===== src/rtl/cpu_defs.sv =====
// Shared constants and types for the pipeline front end.
package cpu_defs;

  localparam logic [31:0] RESET_PC   = 32'h0000_3000;
  localparam logic [31:0] HANDLER_PC = 32'h0000_4180;
  localparam logic [31:0] IM_BASE    = 32'h0000_3000;
  localparam int          IM_WORDS   = 2048;

  localparam logic [4:0]  EXC_ADEL   = 5'd4;
  localparam logic [31:0] NOP        = 32'h0000_0000;

  // Which source the next fetch PC came from.
  typedef enum logic [1:0] {
    NPC_SEQ  = 2'd0,
    NPC_BR   = 2'd1,
    NPC_EXC  = 2'd2,
    NPC_ERET = 2'd3
  } npc_t;

  // True when a fetch from pc would fault (misaligned or outside IM).
  // The end bound is formed in 33 bits so a window touching the top of
  // the address space does not wrap to zero.
  function automatic logic fetch_fault(input logic [31:0] pc,
                                       input logic [31:0] base,
                                       input int          words);
    logic [32:0] im_end;
    im_end = {1'b0, base} + 33'(4 * words);
    return (pc[1:0] != 2'b00) || (pc < base) || ({1'b0, pc} >= im_end);
  endfunction

endpackage


===== src/rtl/if_stage_npc_sel.sv =====
// Next-PC priority mux: exception > eret > stall > branch > sequential.
module npc_sel
  import cpu_defs::*;
#(
  parameter logic [31:0] HANDLER_PC_P = HANDLER_PC
) (
  input  logic [31:0] pc_f,
  input  logic        stall,
  input  logic        br_taken,
  input  logic [31:0] br_target,
  input  logic        exc_req,
  input  logic        eret_req,
  input  logic [31:0] epc,
  output logic [31:0] npc,
  output npc_t        sel,
  output logic        flush,
  output logic        hold
);

  // Exception and eret override a stall; a stalled cycle drops br_taken
  // because decode will present the branch again once the stall clears.
  always_comb begin
    npc   = pc_f + 32'd4;
    sel   = NPC_SEQ;
    flush = 1'b0;
    hold  = 1'b0;
    if (exc_req) begin
      npc   = HANDLER_PC_P;
      sel   = NPC_EXC;
      flush = 1'b1;
    end else if (eret_req) begin
      npc   = epc;
      sel   = NPC_ERET;
      flush = 1'b1;
    end else if (stall) begin
      npc   = pc_f;
      hold  = 1'b1;
    end else if (br_taken) begin
      npc   = br_target;
      sel   = NPC_BR;
    end
  end

endmodule


===== src/rtl/if_stage.sv =====
// Instruction-fetch stage: PC register, IM addressing, IF/ID register.
module if_stage
  import cpu_defs::*;
#(
  parameter logic [31:0] RESET_PC_P   = RESET_PC,
  parameter logic [31:0] HANDLER_PC_P = HANDLER_PC,
  parameter logic [31:0] IM_BASE_P    = IM_BASE,
  parameter int          IM_WORDS_P   = IM_WORDS
) (
  input  logic        clk,
  input  logic        reset_n,
  input  logic        stall,
  input  logic        br_taken,
  input  logic [31:0] br_target,
  input  logic        bd_next,
  input  logic        exc_req,
  input  logic        eret_req,
  input  logic [31:0] epc,
  output logic [31:0] im_addr,
  input  logic [31:0] im_data,
  output logic [31:0] pc_f,
  output logic [31:0] ir_d,
  output logic [31:0] pc_d,
  output logic [31:0] pc8_d,
  output logic        bd_d,
  output logic        exc_d,
  output logic [4:0]  exccode_d
);

  logic [31:0] npc;
  npc_t        npc_src;
  logic        flush;
  logic        hold;
  logic        fault;

  npc_sel #(
    .HANDLER_PC_P (HANDLER_PC_P)
  ) u_npc_sel (
    .pc_f      (pc_f),
    .stall     (stall),
    .br_taken  (br_taken),
    .br_target (br_target),
    .exc_req   (exc_req),
    .eret_req  (eret_req),
    .epc       (epc),
    .npc       (npc),
    .sel       (npc_src),
    .flush     (flush),
    .hold      (hold)
  );

  // IM is addressed relative to its base; a faulting fetch still drives it.
  always_comb begin
    im_addr = pc_f - IM_BASE_P;
    fault   = fetch_fault(pc_f, IM_BASE_P, IM_WORDS_P);
  end

  // PC and IF/ID update; a faulting fetch becomes a nop carrying AdEL
  // while its PC, link value and delay-slot flag load normally.
  always_ff @(posedge clk) begin
    if (!reset_n) begin
      pc_f      <= RESET_PC_P;
      ir_d      <= NOP;
      pc_d      <= 32'h0;
      pc8_d     <= 32'h0;
      bd_d      <= 1'b0;
      exc_d     <= 1'b0;
      exccode_d <= 5'd0;
    end else if (flush) begin
      pc_f      <= npc;
      ir_d      <= NOP;
      pc_d      <= 32'h0;
      pc8_d     <= 32'h0;
      bd_d      <= 1'b0;
      exc_d     <= 1'b0;
      exccode_d <= 5'd0;
    end else if (!hold) begin
      pc_f      <= npc;
      pc_d      <= pc_f;
      pc8_d     <= pc_f + 32'd8;
      bd_d      <= bd_next;
      if (fault) begin
        ir_d      <= NOP;
        exc_d     <= 1'b1;
        exccode_d <= EXC_ADEL;
      end else begin
        ir_d      <= im_data;
        exc_d     <= 1'b0;
        exccode_d <= 5'd0;
      end
    end
  end

endmodule


===== config.mk =====
export PLATFORM = ihp-sg13g2
export DESIGN_NAME = if_stage
export DESIGN_NICKNAME = d
export VERILOG_FILES = /design/src/rtl/cpu_defs.sv /design/src/rtl/if_stage_npc_sel.sv /design/src/rtl/if_stage.sv
export SDC_FILE = /design/constraint.sdc
export NUM_CORES = 1
export LEC_CHECK = 0
export ABC_AREA = 1
export BUFFER_PORTS_ARGS = -buffer_cell sg13g2_buf_2
export CORE_UTILIZATION = 53
export CTS_CLUSTER_SIZE = 5
export DETAILED_ROUTE_END_ITERATION = 6
export PLACE_DENSITY = 0.83
export SYNTH_ARGS = -nofsm -noshare
export SYNTH_HDL_FRONTEND = slang
export SYNTH_SLANG_ARGS = --single-unit

===== constraint.sdc =====
create_clock -name clk -period 1.55 [get_ports clk]
set_input_delay 0.31 -clock clk [delete_from_list [all_inputs] [get_ports clk]]
set_output_delay 0.31 -clock clk [all_outputs]
set_load 0.03 [all_outputs]

==> results.txt, run 1 <==
----------------------------------------------------
[Timing]
  Max-fanout violation count ... 1
  Tmin final ... 1.93 ns
  Final Worst Setup Slack ... -0.375 ns
  Setup repair after global routing missed its margin ... yes
  Worst-case headroom to the max-slew limit ... 86.4%
  Period utilization ... 124%
  Final hold violation count ... 0
  Max Freq ... 0.519 GHz
  Number of setup violations in the final report ... 15
  Clock skew after layout ... ~0.010 ns
  Tightest hold margin ... 0.153 ns
  Count of final max-slew check failures ... 0
  Pin slew with the least headroom to its limit ... 0.342 ns

[Detailed routing]
  Routed vias ... 8834
  DRT antenna net count ... 0
  Routed wl Metal3 ... 17600 um
  Number of DRC violations after detailed routing ... 0
  Number of detailed-route iterations in the first pass ... 5
  Vias per inst ... 5.85
  Routed Wire Length ... 42800 um
  Metal2 wire length ... 21300 um
  Routed wire length on Metal4 ... 3800 um
  Number of DRC violations after detailed-routing iteration 0 ... 724
  Wire length per cell after detailed routing ... 28.4 um
  Uppermost routed layer ... Metal5

[Floorplan]
  Initial core utilization ... 54.5%
  FP Rows ... 42
  Area of the core ... 25800 sq um
  Die Wd ... 198 um
  Die outline area ... 39200 sq um
  Die Ht ... 198 um
  Total I/O pin count ... 270
  Taps Inserted ... 0

[Place]
  Setup Slack @ Placement ... -0.121 ns
  Count of buffers inserted at the top-level ports ... 265
  Dpl hpwl ... around 33000 um
  Standard cell area after detailed placement ... 17500 sq um
  Placer congestion estimate ... 0.582

[Yosys]
  Area share of the largest cell type after synthesis ... 44.2%
  Combined area of all synthesized cells ... 14100 sq um
  Share of synthesized area occupied by flip-flops and latches ... 44.2%
  Number of synthesized register bits ... 127
  Primary FF master, synth ... dfrbpq_1
  Total number of yosys warnings ... 1
  Cell types occupying the most area after synthesis ... dfrbpq_1 44%, a21oi_1 9.9%, o21ai_1 9.2%
  Distinct cell type count after synthesis ... 33
  Average cell area after synthesis ... 14.8 sq um
  Post-Syn Instances ... 955
  Cell taking the most area after synthesis ... dfrbpq_1

[Critical path]
  Worst reg-to-reg setup slack ... 0.04 ns
  Crit path arrival time ... roughly 1.6 ns
  Critical path fanouts, max ... 4
  Type of destination of the critical path ... output pin
  Critical path type ... reg2out
  Required time at the endpoint of the critical path ... 1.24 ns
  Startpoint kind of the worst setup timing path ... flip-flop

[Global route]
  Via count of the first global-routing pass ... 8449
  Wire length of the first global-routing pass ... 62300 um
  Sum of overflow across all layers after global routing ... 0
  Largest net degree at the start of global routing ... 17
  Initial antenna violation count ... 0
  Global routing usage summed across all routing layers ... 14.1%

[Run status]
  Run status ... complete, but fails checks
  Failing checks ... max-fanout violations, negative setup slack

[Clock tree]
  Depth of the CTS H-tree ... 5
  Clock Sink Count ... approximately 130
  Clock-pin slew on the worst setup and hold paths ... 0.03 ns
  Clock root buffer ... buf_8
  Later-pin clock latency in the skew report ... 0.37 ns
  Clock buffers created by TritonCTS ... 49
  Maximum buffer depth of the clock tree ... 3
  TritonCTS clock tree ... done

[Final layout]
  Fin util ... 75.5%
  Number of antenna diodes ... 0
  Relative area change from synthesis to final layout ... 38.4%
  Final net count ... 1612
  Share of layout cells above drive strength 1 ... roughly 29%
  Final design instance area without fill ... 19500 sq um
  Most frequent cells in the layout ... 287 x buf_2, 169 x buf_1, 153 x a21oi_1
  Leading cell type in the layout, fill and taps excluded ... buf_2

[Power and ir drop]
  Reported net switching power ... 0.00210 W
  Combinational fraction of design power ... approximately an eighth
  Cell internal pwr ... 0.00805 W
  Total power divided by cell area ... about 520 nW/um^2
  Largest voltage drop on the vdd net ... between 9000 and 10000 uV
  Leakage power total ... 539 nW
  Switching part of the total power ... 20.7%
  Total power of the final layout ... 0.0102 W
  Clock share of power ... 42.7%
  Share of total power in sequential cells ... a little under half

[Run]
  Maxcap violations ... 0

[Hold path]
  Worst min-delay path class ... in2reg

----------------------------------------------------
## power groups by stage
| stage | Combinational, W | Clock, W | Sequential [W] |
|---|---|---|---|
| finish | 0.00121 | 0.00434 | 0.00461 |
| global route | 0.00130 | 0.00452 | 0.00461 |
| floorplan | 0.000631 | 0 | 0.00472 |
| detailed placement | 0.00109 | 0 | 0.00464 |
| global placement | 0.00107 | 0 | 0.00464 |
| CTS | 0.00112 | 0.00434 | 0.00461 |
## area by class of cell
| cell class | count | area (sq um) |
|---|---|---|
| inverter | 97 | 559 |
| timing repair buffer | 474 | 4190 |
| clock inverter | 1 | 5.44 |
| multi-input combinational | 629 | 6050 |
| sequential | 127 | 6230 |
| clock buffer | 50 | 1510 |
| fill | 1175 | 6340 |
| tie | 131 | 951 |
## state kept, by name (all words and copies together) (netlist names)
name / flops
pc_f: 32
bd_d: 1
pc8_d: 29
pc_d: 32
exccode_d: 1
ir_d: 32
## what timing repair did
action	4_1_cts	5_1_grt
pin swaps	6	13
resized for setup	8	37
hold endpoints to repair	0	0
gates cloned	0	0
hold buffers	0	0
setup buffers	14	30
endpoints found under the setup margin	25	63
## cell usage after synthesis, types with 6 or more instances
cell and number:
nor3_1 20, inv_2 13, nand4_1 8, a21oi_2 31
buf_4 7, a221oi_1 8, nand2_1 74, nor2_1 63
buf_1 59, a21oi_1 154, nand3_1 27, xnor2_1 32
a22oi_1 9, nand2b_1 13, o21ai_1 143, inv_1 84
nand2_2 6, buf_8 17, buf_16 6, dfrbpq_1 127
a21o_1 11, nor2_2 11, buf_2 11
## through the flow
stage / std cells / setup TNS, ns
final: 1509 / -4.01
after global routing: 1509 / -5.37
after CTS: 1486 / -2.65
after detailed placement: 1423 / -1.89
after global placement: 1419 / 0
after floorplan: 1084 / 0
## metal layers
metal   global-route usage [%]  vias to the layer above
Metal5                       0                        -
Metal4                    1.36                        6
Metal3                    20.5                      552
Metal2                    36.3                     4009
Metal1                       -                     4267
## cell families after synthesis
logic type | Yosys count | share of synthesized area [%]
AOI/OAI and AO/OA | 356 | 24.8
xor gates and xnor gates | 34 | 3.50
buffers and inverters | 197 | 13.2
DFF | 127 | 44.2
other | 2 | 0.103
and+or+nand+nor | 239 | 14.3
## worst paths after layout
kind / startpoint / endpoint / cells after the start
max: pc_f[12]$_SDFFE_PN1P_ / im_addr[28] / 10
min: reset_n / pc_f[9]$_SDFFE_PN0P_ / 3
max reg2reg: pc_f[12]$_SDFFE_PN1P_ / ir_d[20]$_SDFFE_PP0N_ / 11
min reg2reg: bd_d$_SDFFE_PP0N_ / bd_d$_SDFFE_PP0N_ / 2
## critical path: stages, from the launching register on
cell,delay [ns]
dfrbpq_2,0.18
nand2_2,0.05
nand2_2,0.07
nor2_2,0.09
nor2b_2,0.19
buf_2,0.12
buf_8,0.07
nand3_1,0.13
o21ai_1,0.13
nand2_1,0.09
buf_2,0.12
Note: power is estimated with default switching activity, not from simulation.
==> inputs of run 2 (changes only) <==
CELL_PAD_IN_SITES_DETAIL_PLACEMENT = 0   (was default)
CELL_PAD_IN_SITES_GLOBAL_PLACEMENT = 1   (was default)
CORE_UTILIZATION = 40   (was 53)
==> results.txt, run 2 (synthesized netlist as in run 1, its figures left out) <==
----------------------------------------------------
[Critical path]
  CP delay by family, top ... simple AND/OR/NAND/NOR gates
  Longest individual stage delay on the worst path ... 0.18 ns (about the same)
  Type of destination of the critical path ... output pin
  Cell chain of the critical path ... inv_2 -> nand4_1 -> buf_2 -> nor2b_2 -> nand2_2 -> nor2_2 -> inv_2 -> nor2_2 -> nand3_1 -> nand2_1 -> nand2_2 -> buf_4
  Critical path fanouts, max ... 4 (unchanged)
  Critical path type ... reg2out
  Worst reg-to-reg setup slack ... 0.05 ns (about the same)
  Crit path arrival time ... 1.52 ns (-0.10 ns)
  Combined buffer and inverter count along the critical path ... 4 (+1)
  Required time at the endpoint of the critical path ... 1.24 ns (about the same)
  Slowest cell on the critical path ... dfrbpq_2
  Startpoint kind of the worst setup timing path ... flip-flop

[Detailed routing]
  Routed Wire Length ... 43000 um (+0.38%)
  Number of DRC violations after detailed routing ... 0 (unchanged)
  Number of detailed-route iterations in the first pass ... 5 (unchanged)
  Number of DRC violations after detailed-routing iteration 0 ... 586 (-19%)
  Routed vias ... 8325 (-5.8%)
  Wire length per cell after detailed routing ... 28.4 um (+0.25%)
  DRT antenna net count ... 0 (unchanged)
  Vias per inst ... 5.51 (-5.9%)

[Global route]
  Global routing usage summed across all routing layers ... 11.3% (-2.8 points)
  Largest net degree at the start of global routing ... 17 (unchanged)
  Wire length of the first global-routing pass ... 62200 um (about the same)
  Initial antenna violation count ... 0 (unchanged)
  Via count of the first global-routing pass ... 8527 (+0.92%)
  Sum of overflow across all layers after global routing ... 0 (unchanged)

[Timing]
  Max Freq ... 0.548 GHz (+5.4%)
  Max-fanout violation count ... 1 (unchanged)
  Worst-case headroom to the max-slew limit ... 86.1% (-0.28 points)
  Setup repair after global routing missed its margin ... yes
  Tmin final ... 1.83 ns (-0.0995 ns)
  Pin slew with the least headroom to its limit ... 0.349 ns (+0.00709 ns)
  Final Worst Setup Slack ... -0.276 ns (+0.0995 ns)
  Final hold violation count ... 0 (unchanged)
  Tightest hold margin ... 0.146 ns (-0.00632 ns)
  Clock skew after layout ... 0.0135 ns (+0.00335 ns)
  Number of setup violations in the final report ... 14 (-1)
  Period utilization ... 118% (-6.4 points)
  Count of final max-slew check failures ... 0 (unchanged)
  Final total negative setup slack ... -2.65 ns (+1.35 ns)

[Power and ir drop]
  Cell internal pwr ... 0.00804 W (about the same)
  Total power divided by cell area ... 519 nW/um^2 (-0.31%)
  Largest voltage drop on the vdd net ... 16600 uV (+66%)
  Leakage power total ... 1050 nW (+96%)
  Clock share of power ... 42.8% (about the same)
  Reported net switching power ... 0.00208 W (-1.2%)
  Combinational fraction of design power ... 11.6% (-0.3 points)
  Share of total power in sequential cells ... 45.6% (+0.2 points)
  Switching part of the total power ... 20.5% (-0.19 points)

[Clock tree]
  Clock buffers created by TritonCTS ... 49 (unchanged)
  TritonCTS clock tree ... done
  Clock-pin slew on the worst setup and hold paths ... 0.02 ns (about the same)
  Depth of the CTS H-tree ... 5 (unchanged)
  Clock root buffer ... buf_8
  Clock Sink Count ... 127 (unchanged)
  Maximum buffer depth of the clock tree ... 3 (unchanged)
  Later-pin clock latency in the skew report ... 0.37 ns (about the same)
  Hold-fix buffers, CTS ... 0 (unchanged)

[Final layout]
  Final design instance area without fill ... 19500 sq um (about the same)
  Most frequent cells in the layout ... 284 x buf_2, 173 x buf_1, 153 x a21oi_1
  Non-filler instance count after layout ... 1511 (+0.13%)
  # fillers ... 2059 (+75%)
  Leading cell type in the layout, fill and taps excluded ... buf_2
  Multi-input gate area ... 6050 sq um (-0.12%)
  Largest registers ranked by flip-flop count ... ir_d x32, pc_d x32, pc_f x32
  Relative area change from synthesis to final layout ... 38.3% (about the same)
  Register cell area after layout ... 6230 sq um (+0.12%)
  Number of antenna diodes ... 0 (unchanged)
  Final net count ... 1614 (+0.12%)
  Share of layout cells above drive strength 1 ... 29.0% (about the same)

[Floorplan]
  Area of the core ... 34700 sq um (+34%)
  Taps Inserted ... 0 (unchanged)
  Die outline area ... 49600 sq um (+26%)
  FP Rows ... 49 (+17%)
  Die Wd ... 223 um (+12%)
  Total I/O pin count ... 270 (unchanged)
  Die Ht ... 223 um (+12%)
  Initial core utilization ... 40.6% (-14 points)

[Run status]
  Run status ... complete, but fails checks
  Failing checks ... max-fanout violations, negative setup slack

[Place]
  Dpl hpwl ... 34900 um (+5.6%)
  Standard cell area after detailed placement ... 17500 sq um (+0.27%)
  Count of buffers inserted at the top-level ports ... 265 (unchanged)
  Placer congestion estimate ... 0.563 (-3.3%)
  DP Cell Count ... 1424 (+0.070%)
  Setup Slack @ Placement ... -0.0443 ns (+0.0772 ns)

[Hold path]
  Worst min-delay path class ... in2reg

[Run]
  Maxcap violations ... 0 (unchanged)

----------------------------------------------------
## run 2: final cells by class
class | instances | area share, %
inverter | 97 | 2.87
clock buffer | 50 | 7.75
tie | 131 | 4.88
sequential | 127 | 32.0
clock inverter | 1 | 0.0279
timing repair buffer | 476 | 21.5
multi-input combinational | 629 | 31.0
## run 2: per-layer routing
| metal | wire (um) | GRT usage, % | vias to the layer above |
|---|---|---|---|
| Metal3 | 18700 | 17.6 | 236 |
| Metal1 | - | - | 4282 |
| Metal2 | 22400 | 28.0 | 3801 |
| Metal5 | 18 | 0 | - |
| Metal4 | 1810 | 0.541 | 6 |
## run 2: worst paths after layout
check | from | to | depth (start not counted)
setup / recovery | pc_f[16]$_SDFFE_PN0P_ | im_addr[29] | 12
hold / removal | bd_next | bd_d$_SDFFE_PP0N_ | 3
setup reg to reg | pc_f[16]$_SDFFE_PN0P_ | exccode_d[2]$_SDFFE_PP0N_ | 13
hold reg to reg | bd_d$_SDFFE_PP0N_ | bd_d$_SDFFE_PP0N_ | 2
## run 2: through the flow
stage | utilization (%) | power [W]
6_report | 56.2 | 0.0101
5_1_grt | 56.2 | 0.0104
4_1_cts | 55.7 | 0.0101
3_5_place_dp | 50.6 | 0.00575
3_3_place_gp | 50.6 | 0.00574
2_1_floorplan | - | 0.00535
## run 2: repair_timing
item | CTS | global route
setup buffers | 26 | 16
gates resized for setup | 16 | 21
pin swaps | 5 | 15
endpoints found under the setup margin | 15 | 48
## run 2: power by group through the flow
stage / Clock (W) / Sequential [W] / Combinational, W
after floorplan: 0 / 0.00472 / 0.000631
after global placement: 0 / 0.00464 / 0.00110
after detailed placement: 0 / 0.00465 / 0.00110
after CTS: 0.00437 / 0.00461 / 0.00116
after global routing: 0.00453 / 0.00462 / 0.00128
final: 0.00433 / 0.00461 / 0.00117
## run 2: worst min-delay path, cell delays in order
cell and delay [ns]:
buf_2 0.05, o21ai_1 0.06, a21oi_1 0.04
==> inputs of run 3 (changes only) <==
PLACE_DENSITY = default   (was 0.83)
PLACE_DENSITY_LB_ADDON = 0.1   (was default)
SETUP_SLACK_MARGIN = 0.3   (was default)
==> results.txt, run 3 (synthesized netlist as in run 1, its figures left out) <==
----------------------------------------------------
[Floorplan]
  Die outline area ... 49600 sq um (unchanged)
  Initial core utilization ... 40.6% (unchanged)
  Taps Inserted ... 0 (unchanged)
  Die Wd ... 223 um (unchanged)
  Die Ht ... 223 um (unchanged)
  Total I/O pin count ... 270 (unchanged)
  FP Rows ... 49 (unchanged)
  Area of the core ... 34700 sq um (unchanged)

[Timing]
  Period utilization ... 119% (+1.4 points)
  Count of final max-slew check failures ... 0 (unchanged)
  Number of setup violations in the final report ... 15 (+1)
  Tightest hold margin ... 0.151 ns (+0.00487 ns)
  Tmin final ... 1.85 ns (+0.0215 ns)
  Pin slew with the least headroom to its limit ... 0.263 ns (-0.0863 ns)
  Max Freq ... 0.541 GHz (-1.2%)
  Worst-case headroom to the max-slew limit ... 89.5% (+3.4 points)
  Final Worst Setup Slack ... -0.297 ns (-0.0215 ns)
  Final hold violation count ... 0 (unchanged)
  Max-fanout violation count ... 1 (unchanged)
  Setup repair after global routing missed its margin ... yes
  Clock skew after layout ... 0.00934 ns (-0.00421 ns)

[Critical path]
  Critical path fanouts, max ... 4 (unchanged)
  Slowest cell on the critical path ... dfrbpq_2
  Longest individual stage delay on the worst path ... 0.18 ns (about the same)
  Crit path arrival time ... 1.54 ns (+0.02 ns)
  Startpoint kind of the worst setup timing path ... flip-flop
  Required time at the endpoint of the critical path ... 1.24 ns (about the same)
  Type of destination of the critical path ... output pin
  Number of cells on the critical path ... 12 (unchanged)
  Cell chain of the critical path ... nand2_2 -> nand2_2 -> nor2_2 -> nor2b_2 -> nand2_2 -> nor2_2 -> inv_2 -> nor2_2 -> buf_1 -> buf_1 -> nand2b_1 -> buf_8
  Combined buffer and inverter count along the critical path ... 4 (unchanged)
  CP delay by family, top ... simple AND/OR/NAND/NOR gates
  Critical path type ... reg2out
  Worst reg-to-reg setup slack ... 0.03 ns (-0.02 ns)
  Worst R2R Path Depth ... 13 (unchanged)

[Global route]
  Via count of the first global-routing pass ... 8509 (-0.21%)
  Sum of overflow across all layers after global routing ... 0 (unchanged)
  Wire length of the first global-routing pass ... 63700 um (+2.4%)
  Initial antenna violation count ... 0 (unchanged)
  Global routing usage summed across all routing layers ... 11.6% (+0.29 points)
  Largest net degree at the start of global routing ... 17 (unchanged)

[Clock tree]
  Clock buffers created by TritonCTS ... 49 (unchanged)
  Hold-fix buffers, CTS ... 0 (unchanged)
  TritonCTS clock tree ... done
  Later-pin clock latency in the skew report ... 0.37 ns (about the same)
  Clock root buffer ... buf_8
  Maximum buffer depth of the clock tree ... 3 (unchanged)
  Clock-pin slew on the worst setup and hold paths ... 0.03 ns (about the same)
  Depth of the CTS H-tree ... 5 (unchanged)
  Clock Sink Count ... 127 (unchanged)

[Run status]
  Run status ... complete, but fails checks
  Failing checks ... max-fanout violations, negative setup slack

[Final layout]
  Most frequent cells in the layout ... 309 x buf_2, 166 x buf_1, 143 x o21ai_1
  Largest registers ranked by flip-flop count ... ir_d x32, pc_d x32, pc_f x32
  Relative area change from synthesis to final layout ... 48.7%
  Leading cell type in the layout, fill and taps excluded ... buf_2
  Share of layout cells above drive strength 1 ... 36.1% (+7.1 points)
  Final net count ... 1660 (+2.9%)
  Number of antenna diodes ... 0 (unchanged)

[Detailed routing]
  Vias per inst ... 5.45 (-0.99%)
  Routed wire length on Metal4 ... 1600 um (-12%)
  DRT antenna net count ... 0 (unchanged)
  Routed vias ... 8515 (+2.3%)
  Number of DRC violations after detailed-routing iteration 0 ... 436 (-26%)
  Routed wl Metal3 ... 19800 um (+5.5%)
  Wire length per cell after detailed routing ... 28.5 um (+0.33%)
  Number of DRC violations after detailed routing ... 0 (unchanged)
  Metal2 wire length ... 23200 um (+3.4%)
  Number of detailed-route iterations in the first pass ... 4 (-1)
  Routed Wire Length ... 44500 um (+3.6%)

[Power and ir drop]
  Total power divided by cell area ... 495 nW/um^2 (-4.5%)
  Largest voltage drop on the vdd net ... 11900 uV (-28%)
  Leakage power total ... 992 nW (-5.8%)

[Place]
  Count of buffers inserted at the top-level ports ... 265 (unchanged)
  Setup Slack @ Placement ... 0.0962 ns (+0.140 ns)
  Dpl hpwl ... 35200 um (+0.70%)
  Placer congestion estimate ... 0.577 (+2.6%)

[Hold path]
  Worst min-delay path class ... in2reg
  Number of stages on the worst hold path ... 3 (unchanged)

[Run]
  Maxcap violations ... 0 (unchanged)

----------------------------------------------------
run 3: cell types whose count changed in the layout (fill, tap and decap cells not counted), sizes merged:
cell / change
buf: +50
run 3: tightest hold or removal path, stage by stage:
cell	delay, ns
buf_2	0.06
o21ai_1	0.08
a21oi_1	0.03
run 3: what timing repair did:
item,CTS,global route
setup buffers,51,27
endpoints found under the hold margin,0,0
setup endpoints to repair,94,110
cloned,0,0
resized for setup,91,91
pin swaps,29,34
run 3: per-layer routing:
| metal | up-vias | part of all wire [%] | global-route usage [%] |
|---|---|---|---|
| Metal2 | 3939 | 52 | 28.7 |
| Metal3 | 212 | 44 | 18.4 |
| Metal4 | 0 | 3.6 | 0.0532 |
| Metal5 | - | 0 | 0 |
| Metal1 | 4364 | - | - |
run 3: worst paths after layout:
| path | end | startpoint |
|---|---|---|
| min reg2reg | pc_d[4]$_SDFFE_PP0N_ | pc_d[4]$_SDFFE_PP0N_ |
| min | bd_d$_SDFFE_PP0N_ | bd_next |
| max | im_addr[23] | pc_f[12]$_SDFFE_PN1P_ |
| max reg2reg | ir_d[24]$_SDFFE_PP0N_ | pc_f[12]$_SDFFE_PN1P_ |
run 3: metrics by stage:
step | utilization (%) | power [W] | instances | TNS (ns) | area, sq um
2_1_floorplan | - | 0.00536 | 1084 | 0 | 15100
3_3_place_gp | 51.0 | 0.00578 | 1428 | 0 | 17700
3_5_place_dp | 51.0 | 0.00578 | 1428 | 0 | 17700
4_1_cts | 58.4 | 0.0103 | 1534 | -2.60 | 20300
5_1_grt | 60.4 | 0.0107 | 1561 | -5.92 | 21000
6_report | 60.4 | 0.0104 | 1561 | -3.35 | 21000
run 3: layout make-up:
class	instances	area [sq um]
inverters	97	581
flip-flops and latches	127	6250
fillers	1980	13700
repair buffers	522	5330
clock buffers	54	1540
tie cells	131	951
multi-input cells	629	6290
clock inverters	1	5.44
run 3: power by group:
group	switching, W	internal, W
combinational	0.000811	0.000559
clock	0.00130	0.00309
sequential	0.0000551	0.00457
